`src/rtl/led_breather_pkg.sv`:
```
// Shared types and helpers for the breathing-LED PWM driver.
package led_breather_pkg;

  typedef enum logic [2:0] {
    IDLE      = 3'd0,
    RAMP_UP   = 3'd1,
    HOLD_HIGH = 3'd2,
    RAMP_DOWN = 3'd3,
    HOLD_LOW  = 3'd4
  } phase_t;

  // Largest value representable in a PWM counter/duty of the given width.
  function automatic int unsigned pwm_max(input int unsigned bits);
    return (32'd1 << bits) - 32'd1;
  endfunction

endpackage

```
`src/rtl/led_breather_if.sv`:
```
// Control/status bundle between a breathing-LED driver and its controller.
interface led_breather_if #(
  parameter int PWM_BITS = 8
) ();
  import led_breather_pkg::*;

  // enable is a level: high runs the breathing cycle, low forces idle/dark.
  // There is no backpressure; period_end is a single-cycle strobe the
  // consumer samples on any cycle, with duty/phase valid in that same cycle.
  logic                enable;
  logic                pwm_out;
  logic [PWM_BITS-1:0] duty;
  phase_t              phase;
  logic                period_end;

  modport master (output enable, input pwm_out, duty, phase, period_end);
  modport slave  (input enable, output pwm_out, duty, phase, period_end);

endinterface

```
`src/rtl/led_breather_tick_prescaler.sv`:
```
// Divides the system clock into a one-cycle tick every PRESCALE cycles.
module led_breather_tick_prescaler #(
  parameter int unsigned PRESCALE = 48
) (
  input  logic clk,
  input  logic rst_n,
  input  logic clear,
  output logic tick
);

  localparam int unsigned CW = (PRESCALE > 1) ? $clog2(PRESCALE) : 1;
  localparam logic [CW-1:0] LAST = CW'(PRESCALE - 1);

  logic [CW-1:0] pre_cnt_q, pre_cnt_d;

  always_comb begin
    pre_cnt_d = pre_cnt_q + CW'(1);
    if (clear || pre_cnt_q == LAST) pre_cnt_d = '0;
  end

  always_ff @(posedge clk or negedge rst_n) begin
    if (!rst_n) pre_cnt_q <= '0;
    else        pre_cnt_q <= pre_cnt_d;
  end

  // Gated by clear so a divide-by-one prescaler stays silent while idle.
  assign tick = !clear && (pre_cnt_q == LAST);

endmodule

```
`src/rtl/led_breather.sv`:
```
// Breathing-LED PWM driver: duty ramps up, holds, ramps down, holds, repeat.
module led_breather
  import led_breather_pkg::*;
#(
  parameter int unsigned PRESCALE     = 48,
  parameter int unsigned PWM_BITS     = 8,
  parameter int unsigned STEP_PERIODS = 4,
  parameter int unsigned HOLD_STEPS   = 16
) (
  input logic            clk,
  input logic            rst_n,
  led_breather_if.slave  bus
);

  localparam logic [PWM_BITS-1:0] DUTY_MAX = PWM_BITS'(pwm_max(PWM_BITS));
  localparam int unsigned SW = (STEP_PERIODS > 1) ? $clog2(STEP_PERIODS) : 1;
  localparam int unsigned HW = (HOLD_STEPS > 1) ? $clog2(HOLD_STEPS) : 1;
  localparam logic [SW-1:0] STEP_LAST = SW'(STEP_PERIODS - 1);
  localparam logic [HW-1:0] HOLD_LAST = HW'(HOLD_STEPS - 1);

  phase_t              state_q, state_d;
  logic [PWM_BITS-1:0] pwm_cnt_q, pwm_cnt_d;
  logic [PWM_BITS-1:0] duty_q, duty_d;
  logic [SW-1:0]       step_cnt_q, step_cnt_d;
  logic [HW-1:0]       hold_cnt_q, hold_cnt_d;
  logic                pwm_out_q, pwm_out_d;
  logic                period_end_q, period_end_d;
  logic                clear, tick, boundary, step, running;

  // Counters sit at zero while idle so a fresh run always starts aligned.
  assign clear    = !bus.enable || (state_q == IDLE);
  assign boundary = tick && (pwm_cnt_q == DUTY_MAX);
  assign step     = boundary && (step_cnt_q == STEP_LAST);

  led_breather_tick_prescaler #(
    .PRESCALE (PRESCALE)
  ) u_tick_prescaler (
    .clk   (clk),
    .rst_n (rst_n),
    .clear (clear),
    .tick  (tick)
  );

  always_ff @(posedge clk or negedge rst_n) begin
    if (!rst_n) state_q <= IDLE;
    else        state_q <= state_d;
  end

  always_comb begin
    state_d = state_q;
    if (!bus.enable) begin
      state_d = IDLE;
    end else begin
      case (state_q)
        IDLE:      state_d = RAMP_UP;
        RAMP_UP:   if (step && duty_q == DUTY_MAX)      state_d = HOLD_HIGH;
        HOLD_HIGH: if (step && hold_cnt_q == HOLD_LAST) state_d = RAMP_DOWN;
        RAMP_DOWN: if (step && duty_q == '0)            state_d = HOLD_LOW;
        HOLD_LOW:  if (step && hold_cnt_q == HOLD_LAST) state_d = RAMP_UP;
        default:   state_d = IDLE;
      endcase
    end
  end

  always_comb begin
    running        = (state_q != IDLE);
    bus.phase      = state_q;
    bus.duty       = duty_q;
    bus.pwm_out    = pwm_out_q;
    bus.period_end = period_end_q;
  end

  // Duty only moves on a step, which is always a period boundary.
  always_comb begin
    pwm_cnt_d    = pwm_cnt_q;
    duty_d       = duty_q;
    step_cnt_d   = step_cnt_q;
    hold_cnt_d   = hold_cnt_q;
    pwm_out_d    = running && (pwm_cnt_q < duty_q);
    period_end_d = boundary;
    if (clear) begin
      pwm_cnt_d  = '0;
      duty_d     = '0;
      step_cnt_d = '0;
      hold_cnt_d = '0;
    end else begin
      if (tick)     pwm_cnt_d  = pwm_cnt_q + PWM_BITS'(1);
      if (boundary) step_cnt_d = step ? '0 : step_cnt_q + SW'(1);
      if (step) begin
        case (state_q)
          RAMP_UP: begin
            if (duty_q != DUTY_MAX) duty_d = duty_q + PWM_BITS'(1);
            else                    hold_cnt_d = '0;
          end
          HOLD_HIGH, HOLD_LOW: begin
            hold_cnt_d = (hold_cnt_q == HOLD_LAST) ? '0 : hold_cnt_q + HW'(1);
          end
          RAMP_DOWN: begin
            if (duty_q != '0) duty_d = duty_q - PWM_BITS'(1);
            else              hold_cnt_d = '0;
          end
          default: ;
        endcase
      end
    end
  end

  always_ff @(posedge clk or negedge rst_n) begin
    if (!rst_n) begin
      pwm_cnt_q    <= '0;
      duty_q       <= '0;
      step_cnt_q   <= '0;
      hold_cnt_q   <= '0;
      pwm_out_q    <= 1'b0;
      period_end_q <= 1'b0;
    end else begin
      pwm_cnt_q    <= pwm_cnt_d;
      duty_q       <= duty_d;
      step_cnt_q   <= step_cnt_d;
      hold_cnt_q   <= hold_cnt_d;
      pwm_out_q    <= pwm_out_d;
      period_end_q <= period_end_d;
    end
  end

endmodule
```
`src/flat_wrapper.sv`:
```
// flat-port wrapper written by rule: the top's interface ports become plain ports
module led_breather_flat import led_breather_pkg::*;
#(
  parameter int unsigned PRESCALE     = 48,
  parameter int unsigned PWM_BITS     = 8,
  parameter int unsigned STEP_PERIODS = 4,
  parameter int unsigned HOLD_STEPS   = 16
)
  (clk, rst_n, bus_enable, bus_pwm_out, bus_duty, bus_phase, bus_period_end);
  led_breather_if #(.PWM_BITS(PWM_BITS)) bus_i ();
  input logic clk;
  input logic rst_n;
  input wire logic [$bits(bus_i.enable)-1:0] bus_enable;
  output wire logic [$bits(bus_i.pwm_out)-1:0] bus_pwm_out;
  output wire logic [$bits(bus_i.duty)-1:0] bus_duty;
  output wire logic [$bits(bus_i.phase)-1:0] bus_phase;
  output wire logic [$bits(bus_i.period_end)-1:0] bus_period_end;
  assign bus_i.enable = bus_enable;
  assign bus_pwm_out = bus_i.pwm_out;
  assign bus_duty = bus_i.duty;
  assign bus_phase = bus_i.phase;
  assign bus_period_end = bus_i.period_end;
  led_breather #(.PRESCALE(PRESCALE), .PWM_BITS(PWM_BITS), .STEP_PERIODS(STEP_PERIODS), .HOLD_STEPS(HOLD_STEPS)) u_core (.clk(clk), .rst_n(rst_n), .bus(bus_i));
endmodule
```
`config.mk`:
```
export PLATFORM = asap7
export DESIGN_NAME = led_breather_flat
export DESIGN_NICKNAME = d
export VERILOG_FILES = /design/src/rtl/led_breather_pkg.sv /design/src/rtl/led_breather_if.sv /design/src/rtl/led_breather_tick_prescaler.sv /design/src/rtl/led_breather.sv /design/src/flat_wrapper.sv
export SDC_FILE = /design/constraint.sdc
export NUM_CORES = 1
export LEC_CHECK = 0
export ABC_CLOCK_PERIOD_IN_PS = 380
export BUFFER_PORTS_ARGS = -buffer_cell BUFx2_ASAP7_75t_R
export CORE_ASPECT_RATIO = 1.75
export CORE_MARGIN = 1
export CORE_UTILIZATION = 35
export CORNER = TC
export DETAILED_ROUTE_END_ITERATION = 7
export HOLD_SLACK_MARGIN = 3.0
export PLACE_DENSITY = 0.5
export SLEW_MARGIN = 25
export SYNTH_ARGS = -nofsm -noshare
export SYNTH_HDL_FRONTEND = slang
export SYNTH_SLANG_ARGS = --single-unit
```
`constraint.sdc`:
```
# times in ps, capacitances in fF
create_clock -name clk -period 380 [get_ports clk]
set_input_delay 95 -clock clk [delete_from_list [all_inputs] [get_ports clk]]
set_output_delay 95 -clock clk [all_outputs]
set_load 5 [all_outputs]
```
`asap7_excerpts/config.mk`:
```
# Excerpt of asap7/config.mk
# A value set with ?= is a default, which the design's own settings replace.
export DONT_USE_CELLS          = *x1p*_ASAP7* *xp*_ASAP7*
export DONT_USE_CELLS          += SDF* ICG*
export MIN_ROUTING_LAYER       ?= M2
export MIN_CLK_ROUTING_LAYER   ?= M4
export MAX_ROUTING_LAYER       ?= M7
```
`asap7_excerpts/tech.lef`:
```
# Excerpt of asap7/lef/asap7_tech_1x_201209.lef
LAYER M1
  TYPE ROUTING ;
  DIRECTION VERTICAL ;
  PITCH 0.036 ;
  WIDTH 0.018 ;
END M1
LAYER M2
  TYPE ROUTING ;
  DIRECTION HORIZONTAL ;
  WIDTH 0.018 ;
  PITCH 0.045 0.036 ;
END M2
LAYER M3
  TYPE ROUTING ;
  DIRECTION VERTICAL ;
  PITCH 0.036 ;
  WIDTH 0.018 ;
END M3
LAYER M4
  TYPE ROUTING ;
  DIRECTION HORIZONTAL ;
  PITCH 0.048 ;
  WIDTH 0.024 ;
END M4
LAYER M5
  TYPE ROUTING ;
  DIRECTION VERTICAL ;
  PITCH 0.048 ;
  WIDTH 0.024 ;
END M5
LAYER M6
  TYPE ROUTING ;
  DIRECTION HORIZONTAL ;
  PITCH 0.064 ;
  WIDTH 0.032 ;
END M6
LAYER M7
  TYPE ROUTING ;
  DIRECTION VERTICAL ;
  PITCH 0.064 ;
  WIDTH 0.032 ;
  TYPE ROUTING ;
  DIRECTION VERTICAL ;
END M7
# Excerpt of asap7/lef/asap7sc7p5t_28_R_1x_220121a.lef
SITE asap7sc7p5t
  CLASS CORE ;
  SIZE 0.054 BY 0.270 ;
END asap7sc7p5t
```
`asap7_excerpts/setRC.tcl`:
```
# Excerpt of asap7/setRC.tcl
# kohm/um and fF/um, for estimates until the routed wires are extracted.
set_layer_rc -layer M2 -resistance 4.62311E-02 -capacitance 1.84542E-01
set_layer_rc -layer M3 -resistance 3.63251E-02 -capacitance 1.53955E-01
set_layer_rc -layer M4 -resistance 2.03083E-02 -capacitance 1.89434E-01
set_layer_rc -layer M5 -resistance 1.93005E-02 -capacitance 1.71593E-01
set_layer_rc -layer M6 -resistance 1.18619E-02 -capacitance 1.76146E-01
set_layer_rc -layer M7 -resistance 1.25311E-02 -capacitance 1.47030E-01
set_wire_rc -signal -resistance 3.23151E-02 -capacitance 1.73323E-01
set_wire_rc -clock -resistance 5.13971E-02 -capacitance 1.44549E-01
```
`asap7_excerpts/cells.lib`:
```
/* Parts of the Liberty data used for synthesis and timing (excerpt, values as in the source). It
   holds, for a selection of cell families, the type with the most instances after synthesis. It
   also covers part of the worst setup path after synthesis. Delay tables are given for some arcs of
   that path. The other tables are samples, cut to their first index points. Units and nominal
   conditions, the same in each file, are given once. Everything else is left out. */
/* asap7/lib/NLDM/asap7sc7p5t_INVBUF_RVT_TT_nldm_220122.lib.gz */
library (asap7sc7p5t_INVBUF_RVT_TT_nldm_211120) {
  delay_model : table_lookup;
  capacitive_load_unit (1,ff);
  leakage_power_unit : "1pW";
  time_unit : "1ps";
  voltage_unit : "1V";
  nom_temperature : 25;
  nom_voltage : 0.7;
  operating_conditions (PVT_0P7V_25C) {
    process : 1;
    temperature : 25;
    voltage : 0.7;
  }
  lu_table_template (delay_template_7x7_x1) {
    variable_1 : input_net_transition;
    variable_2 : total_output_net_capacitance;
  }
  cell (BUFx2_ASAP7_75t_R) {
    area : 0.0729;
    pin (Y) {
      direction : output;
      function : "A";
      timing () {
        related_pin : "A";
        timing_sense : positive_unate;
        timing_type : combinational;
        cell_rise (delay_template_7x7_x1) {
          index_1 ("5, 10, 20, 40, 80, 160, 320");
          index_2 ("1.44, 2.88, 5.76, 11.52, 23.04, 46.08, 92.16");
          values ( \
            "17.1391, 20.4947, 26.5415, 38.1179, 60.9729, 106.576, 197.685", \
            "18.9382, 22.2233, 28.3809, 39.8884, 62.7182, 108.327, 199.436", \
            "22.2077, 25.515, 31.5351, 43.0399, 65.9169, 111.526, 202.637", \
            "27.6291, 31.04, 37.1229, 48.6769, 71.4952, 117.088, 208.215", \
            "34.9755, 38.488, 44.615, 56.2311, 79.1033, 124.755, 215.846", \
            "44.65, 48.4698, 54.6971, 66.3408, 89.2373, 135.164, 226.117", \
            "56.8816, 61.3067, 67.9985, 79.7046, 102.412, 148.057, 239.265" \
          );
        }
      }
    }
    pin (A) {
      direction : input;
      capacitance : 0.534279;
    }
  }
  cell (INVx1_ASAP7_75t_R) {
    area : 0.04374;
    leakage_power () {
      value : 51.1588;
    }
    pin (Y) {
      direction : output;
      function : "!A";
      timing () {
        related_pin : "A";
        timing_sense : negative_unate;
        timing_type : combinational;
        cell_fall (delay_template_7x7_x1) {
          index_1 ("5, 10, 20, 40, 80, 160, 320");
          index_2 ("0.72, 1.44, 2.88, 5.76, 11.52, 23.04, 46.08");
          values ( \
            "6.00518, 8.39622, 13.0781, 22.4237, 41.1426, 78.379, 153.031", \
            "7.71302, 10.1596, 14.8368, 24.1492, 42.761, 80.0613, 154.617", \
            "10.1061, 13.3743, 18.4017, 27.697, 46.399, 83.5346, 158.105", \
            "13.269, 17.8226, 24.5832, 35.049, 53.655, 90.7296, 165.181", \
            "17.3575, 23.7179, 33.1966, 47.1425, 68.0362, 105.158, 179.514", \
            "22.5185, 31.2389, 44.3655, 63.7283, 92.1292, 134.491, 208.906", \
            "28.6074, 40.4989, 58.5851, 85.3283, 124.678, 182.428, 267.697" \
          );
        }
      }
    }
    pin (A) {
      direction : input;
      capacitance : 0.619928;
    }
  }
}
/* asap7/lib/NLDM/asap7sc7p5t_SEQ_RVT_TT_nldm_220123.lib */
library (asap7sc7p5t_SEQ_RVT_TT_nldm_220123) {
  power_lut_template (passive_power_template_7x1) {
    variable_1 : input_transition_time;
  }
  cell (DFFASRHQNx1_ASAP7_75t_R) {
    area : 0.37908;
    leakage_power () {
      value : 288.555;
    }
    pin (QN) {
      direction : output;
      function : "IQN";
    }
    pin (CLK) {
      direction : input;
      capacitance : 0.462899;
      internal_power () {
        when : "(!D * !RESETN * !SETN * !QN)";
        rise_power (passive_power_template_7x1) {
          index_1 ("5, 10, 20");
          values ( \
            "0.267014, 0.264108, 0.259228" \
          );
        }
      }
    }
    pin (D) {
      direction : input;
      capacitance : 0.561679;
    }
    pin (RESETN) {
      direction : input;
      capacitance : 0.73979;
    }
    pin (SETN) {
      direction : input;
      capacitance : 1.07945;
    }
    ff (IQN,IQNN) {
      clear : "!SETN";
      clocked_on : "CLK";
      next_state : "!D";
      preset : "!RESETN";
    }
  }
}
/* asap7/lib/NLDM/asap7sc7p5t_SIMPLE_RVT_TT_nldm_211120.lib.gz */
library (asap7sc7p5t_SIMPLE_RVT_TT_nldm_211120) {
  lu_table_template (delay_template_7x7_x1) {
    variable_1 : input_net_transition;
    variable_2 : total_output_net_capacitance;
  }
  cell (AND3x1_ASAP7_75t_R) {
    area : 0.08748;
    leakage_power () {
      value : 100.76;
    }
    pin (Y) {
      direction : output;
      function : "(A * B * C)";
      timing () {
        related_pin : "B";
        timing_sense : positive_unate;
        timing_type : combinational;
        cell_rise (delay_template_7x7_x1) {
          index_1 ("5, 10, 20, 40, 80, 160, 320");
          index_2 ("0.72, 1.44, 2.88, 5.76, 11.52, 23.04, 46.08");
          values ( \
            "22.9573, 26.7061, 33.1734, 44.982, 67.8443, 113.285, 204.001", \
            "24.1001, 27.8392, 34.2918, 46.1185, 68.9829, 114.424, 205.138", \
            "26.3619, 30.0796, 36.5231, 48.3377, 71.2109, 116.645, 207.375", \
            "30.2558, 34.1009, 40.6426, 52.5282, 75.4107, 120.863, 211.598", \
            "36.0929, 39.9638, 46.6283, 58.6928, 81.8073, 127.282, 218.033", \
            "44.0733, 48.1499, 54.9234, 67.0659, 90.2441, 136.11, 226.82", \
            "55.2132, 59.7234, 66.812, 79.244, 102.313, 148.075, 239.221" \
          );
        }
      }
    }
    pin (A) {
      direction : input;
      capacitance : 0.589755;
    }
    pin (B) {
      direction : input;
      capacitance : 0.553015;
    }
    pin (C) {
      direction : input;
      capacitance : 0.55229;
    }
  }
}
```
# The excerpt's cells in the synthesized netlist
synth_cell_usage:
  columns: ["cell", "n", "total_area_um2"]
  rows:
  - ["DFFASRHQNx1", 33, 12.510]
  - ["INVx1", 23, 1.006]
  - ["AND3x1", 20, 1.750]
  - ["BUFx2", 8, 0.583]
  - ["types not in the excerpt (38)", 153, 17.175]
  - ["total", 237, 33.024]

# Cell delays on the worst setup path before layout
# No wires, ideal clock.
synth_launch:
  kind: "reg2reg"
  launch_clk_at_ps: 0.0
synth_path_arcs:
  columns: ["cell", "arc", "edge_in_out", "input_slew_ps", "load_fF", "cell_delay_ps"]
  rows:
  - ["DFFASRHQNx1", "CLK -> QN", "rise -> fall", 0.0, 4.70, 74.0]
  - ["INVx2", "A -> Y", "fall -> rise", 49.7, 8.30, 35.9]
  - ["AND3x1", "B -> Y", "rise -> rise", 45.7, 0.53, 30.1]
  - ["BUFx2", "A -> Y", "rise -> rise", 12.1, 5.35, 28.2]
  - ["INVx2", "A -> Y", "rise -> fall", 27.2, 4.07, 16.9]
  - ["FAx1", "CI -> CON", "fall -> rise", 19.3, 2.64, 38.3]
  - ["INVx1", "A -> Y", "rise -> fall", 66.7, 1.10, 19.0]
  - ["OR4x1", "C -> Y", "fall -> fall", 21.7, 0.47, 37.9]
  - ["AND2x2", "A -> Y", "fall -> fall", 12.3, 0.84, 21.2]
  - ["XNOR2x2", "B -> Y", "fall -> fall", 8.1, 0.98, 25.8]
  - ["OAI22x1", "B1 -> Y", "fall -> rise", 10.5, 0.56, 13.0]
synth_capture:
  arrival_time_ps: 340.3
  required_time_ps: 353.3
  setup_slack_ps: 13.0

==> flow_summary.json <==
{
  "outcome": "completed",
  "rows": 47,
  "postCtsSetupBuffers": 0,
  "r2r-start": "u_core.u_tick_prescaler.pre_cnt_q[0]",
  "cts_sinks": 33,
  "fin_crit_sh_pct": 90.0,
  "fin_ws_ps": 37.9,
  "fin_skew_ps": 3.42,
  "cp-start-kind": "register",
  "fp.dieH_um": 14.8,
  "p_leak_nw": 29.9,
  "fin_area_um2": 39.5,
  "pwr-share-clk_pct": 31.0,
  "die_x_um": 9.34,
  "worstMarginPinSlew_ps": 145,
  "cts_buffers": 5,
  "viasPerCell": 5.94,
  "core_um2": 92.5,
  "rr_endpoint": "u_core.hold_cnt_q[0]",
  "critPathTopFamily": "simple AND/OR/NAND/NOR gates",
  "cts_tree": "built",
  "pwr_density_cell_nw_per_um2": 7210,
  "die-area_um2": 139,
  "antenna_cells": 0,
  "finish.utilization_pct": 42.7,
  "reg2regPathDepth": 6,
  "area_growth_pct": 19.7,
  "async_flop_share_pct": 100,
  "synth.distinct_cells": 42,
  "portBuffers": 15,
  "path_buf_inv": 0,
  "htreeDepth": 2,
  "cts_buffer_depth": 2,
  "post-place-ws_ps": 32.1,
  "grt_max_degree": 34,
  "ios": 16,
  "cp_cell_sequence": "OR4x2, OR5x1, NOR3x2, AO21x1, AND4x1, AO21x2",
  "grt_overflow": 0,
  "worstHoldPathType": "in -> async",
  "cts-root-buf": "BUFx4",
  "layout.nets": 298,
  "rsz0062_at_grt": "false",
  "slowest_delay_ps": 78,
  "synthDominantCellAreaShare_pct": 37.9,
  "pwr-share-comb_pct": 42.7,
  "max-cap-violations": 0,
  "ys_seq_area_share_pct": 37.9,
  "drtIter0Drc": 57,
  "hold_viol": 0,
  "wl_per_cell_um": 1.72,
  "drt_pass1_iterations": 3,
  "worst_ep_required_time_ps": 421,
  "yosysTopAreaCell": "DFFASRHQNx1",
  "switching_power_mw": 0.114,
  "syn_area_per_cell_um2": 0.139,
  "drive_gt1_share_pct": 30.5,
  "period_needed_ps": 342,
  "worst_ep_arrival_time_ps": 383,
  "vdd_drop_max_mv": 1.47,
  "grtUsageTotal_pct": 6.24,
  "mostFrequentLayoutCells": "33 x DFFASRHQNx1, 33 x TIEHIx1, 23 x INVx1",
  "power.share.sequential_pct": 26.3,
  "via_count": 2311,
  "ant_nets": 0,
  "fin_tns_setup_ps": 0,
  "grt_pass1_wl_um": 1100,
  "ys.warnings.count": 1,
  "totalWireLength_um": 669,
  "synth_cells": 237,
  "crit_slowest_cell": "DFFASRHQNx1",
  "crit_type": "reg -> reg",
  "end_kind": "register",
  "synth-seq-cells": 33,
  "p_int_mw": 0.171,
  "synthesis.area_um2": 33.0,
  "grt_pass1_vias": 2283,
  "place.gp.congestion": 0.530,
  "drv_slew": 0,
  "max_freq_ghz": 2.92,
  "synth_ff_type": "DFFASRHQNx1",
  "relSlewSlack_pct": 54.8,
  "switching_share_pct": 40.1,
  "hold_buffers": 0,
  "synth.area.top_cells": "DFFASRHQNx1 38%, AND3x1 5.3%, NAND2x1 4.5%",
  "dp_hpwl_um": 510,
  "insertion_delay_ps": 56,
  "place_area_um2": 38.5,
  "start_util_pct": 35.7,
  "ctsResizeCount": 0,
  "cp_max_fo": 8,
  "rrSetupSlack_ps": 38,
  "clkTransAtPathRegs_ps": 22,
  "whs_ps": 60.1,
  "remaining_drc_errors": 0,
  "setup_violations": 0
}
[logic make-up after synthesis]
group                    after synthesis  share of synthesized area, %
flip-flops                            33                          37.9
adder cells (fa/ha/maj)                2                          1.02
AO/OA/AOI/OAI                         37                          14.2
other                                  1                         0.132
buffers and inverters                 37                          6.67
AND/OR/NAND/NOR                      115                          34.3
XOR/XNOR                              12                          5.87
[worst max-delay path by stage]
stage / start / endpoint / slack, ps / cells after the start
2_1_floorplan: u_core.bus.phase[1] / u_core.bus.duty[4] / 13 / 10
3_3_place_gp: bus_enable / u_core.bus.duty[2] / 33 / 7
3_5_place_dp: bus_enable / u_core.bus.duty[2] / 32 / 7
4_1_cts: u_core.u_tick_prescaler.pre_cnt_q[0] / u_core.hold_cnt_q[0] / 35 / 6
5_1_grt: u_core.u_tick_prescaler.pre_cnt_q[0] / u_core.hold_cnt_q[0] / 23 / 6
6_report: u_core.u_tick_prescaler.pre_cnt_q[0] / u_core.hold_cnt_q[0] / 38 / 6
[routing by layer]
layer | vias up | GRT usage, % | routed length (µm) | share of wire, %
M1 | 908 | - | - | -
M2 | 1324 | 11.6 | 236 | 35
M3 | 62 | 14.7 | 391 | 58
M4 | 17 | 1.42 | 22 | 3.3
M5 | 0 | 2.18 | 18 | 2.7
M6 | 0 | 0 | 0 | 0
M7 | - | 0 | 0 | 0
[cells in the mapped netlist, drive strengths merged (2+ instances only)]
library cell / instances
AND2: 16
AND3: 20
AND4: 7
AND5: 3
AO21: 9
AO221: 2
AO31: 2
AOI21: 2
BUF: 11
DFFASRHQN: 33
INV: 26
NAND2: 17
NAND3: 3
NOR2: 10
NOR3: 4
OA21: 3
OA211: 2
OA33: 2
OAI21: 6
OAI22: 4
OR2: 7
OR3: 15
OR4: 7
OR5: 6
XNOR2: 8
XOR2: 4
[power groups by stage]
| stage | Sequential [mW] | Clock [mW] | Combinational (mW) |
|---|---|---|---|
| final | 0.0750 | 0.0885 | 0.122 |
| after global routing | 0.0755 | 0.0949 | 0.128 |
| after CTS | 0.0750 | 0.0916 | 0.123 |
| after detailed placement | 0.0770 | 0 | 0.122 |
| after global placement | 0.0768 | 0 | 0.122 |
| after floorplan | 0.0780 | 0 | 0.103 |
[through the flow]
stage	instances	total power [mW]
after floorplan	269	0.181
after global placement	381	0.199
after detailed placement	381	0.199
after CTS	389	0.289
after global routing	389	0.298
final	389	0.285
[flip-flops by register name, summed over array words and instances, names as in the netlist]
signal and cells:
u_core.bus.duty 8, u_core.pwm_cnt_q 8, u_core.u_tick_prescaler.pre_cnt_q 6, u_core.hold_cnt_q 4
u_core.bus.phase 3, u_core.step_cnt_q 2, u_core.bus.period_end 1, u_core.bus.pwm_out 1
[worst reg2reg max path, delay by kind of cell, from the launching register on]
| kind | cells | stage delay (ps) |
|---|---|---|
| AND/OR/NAND/NOR | 4 | 183 |
| AO/OA/AOI/OAI | 2 | 66 |
| flip-flops | 1 | 78 |
[cell type report]
type / count / area [µm²]
Tie cell: 33 / 1.44
Tap cell: 94 / 2.74
Timing Repair Buffer: 29 / 2.32
Multi-Input combinational cell: 166 / 18.3
Clock buffer: 8 / 1.06
Inverter: 26 / 1.18
Fill cell: 523 / 53.0
Sequential cell: 33 / 12.5
No activity file was read; power rests on OpenSTA's default activity.
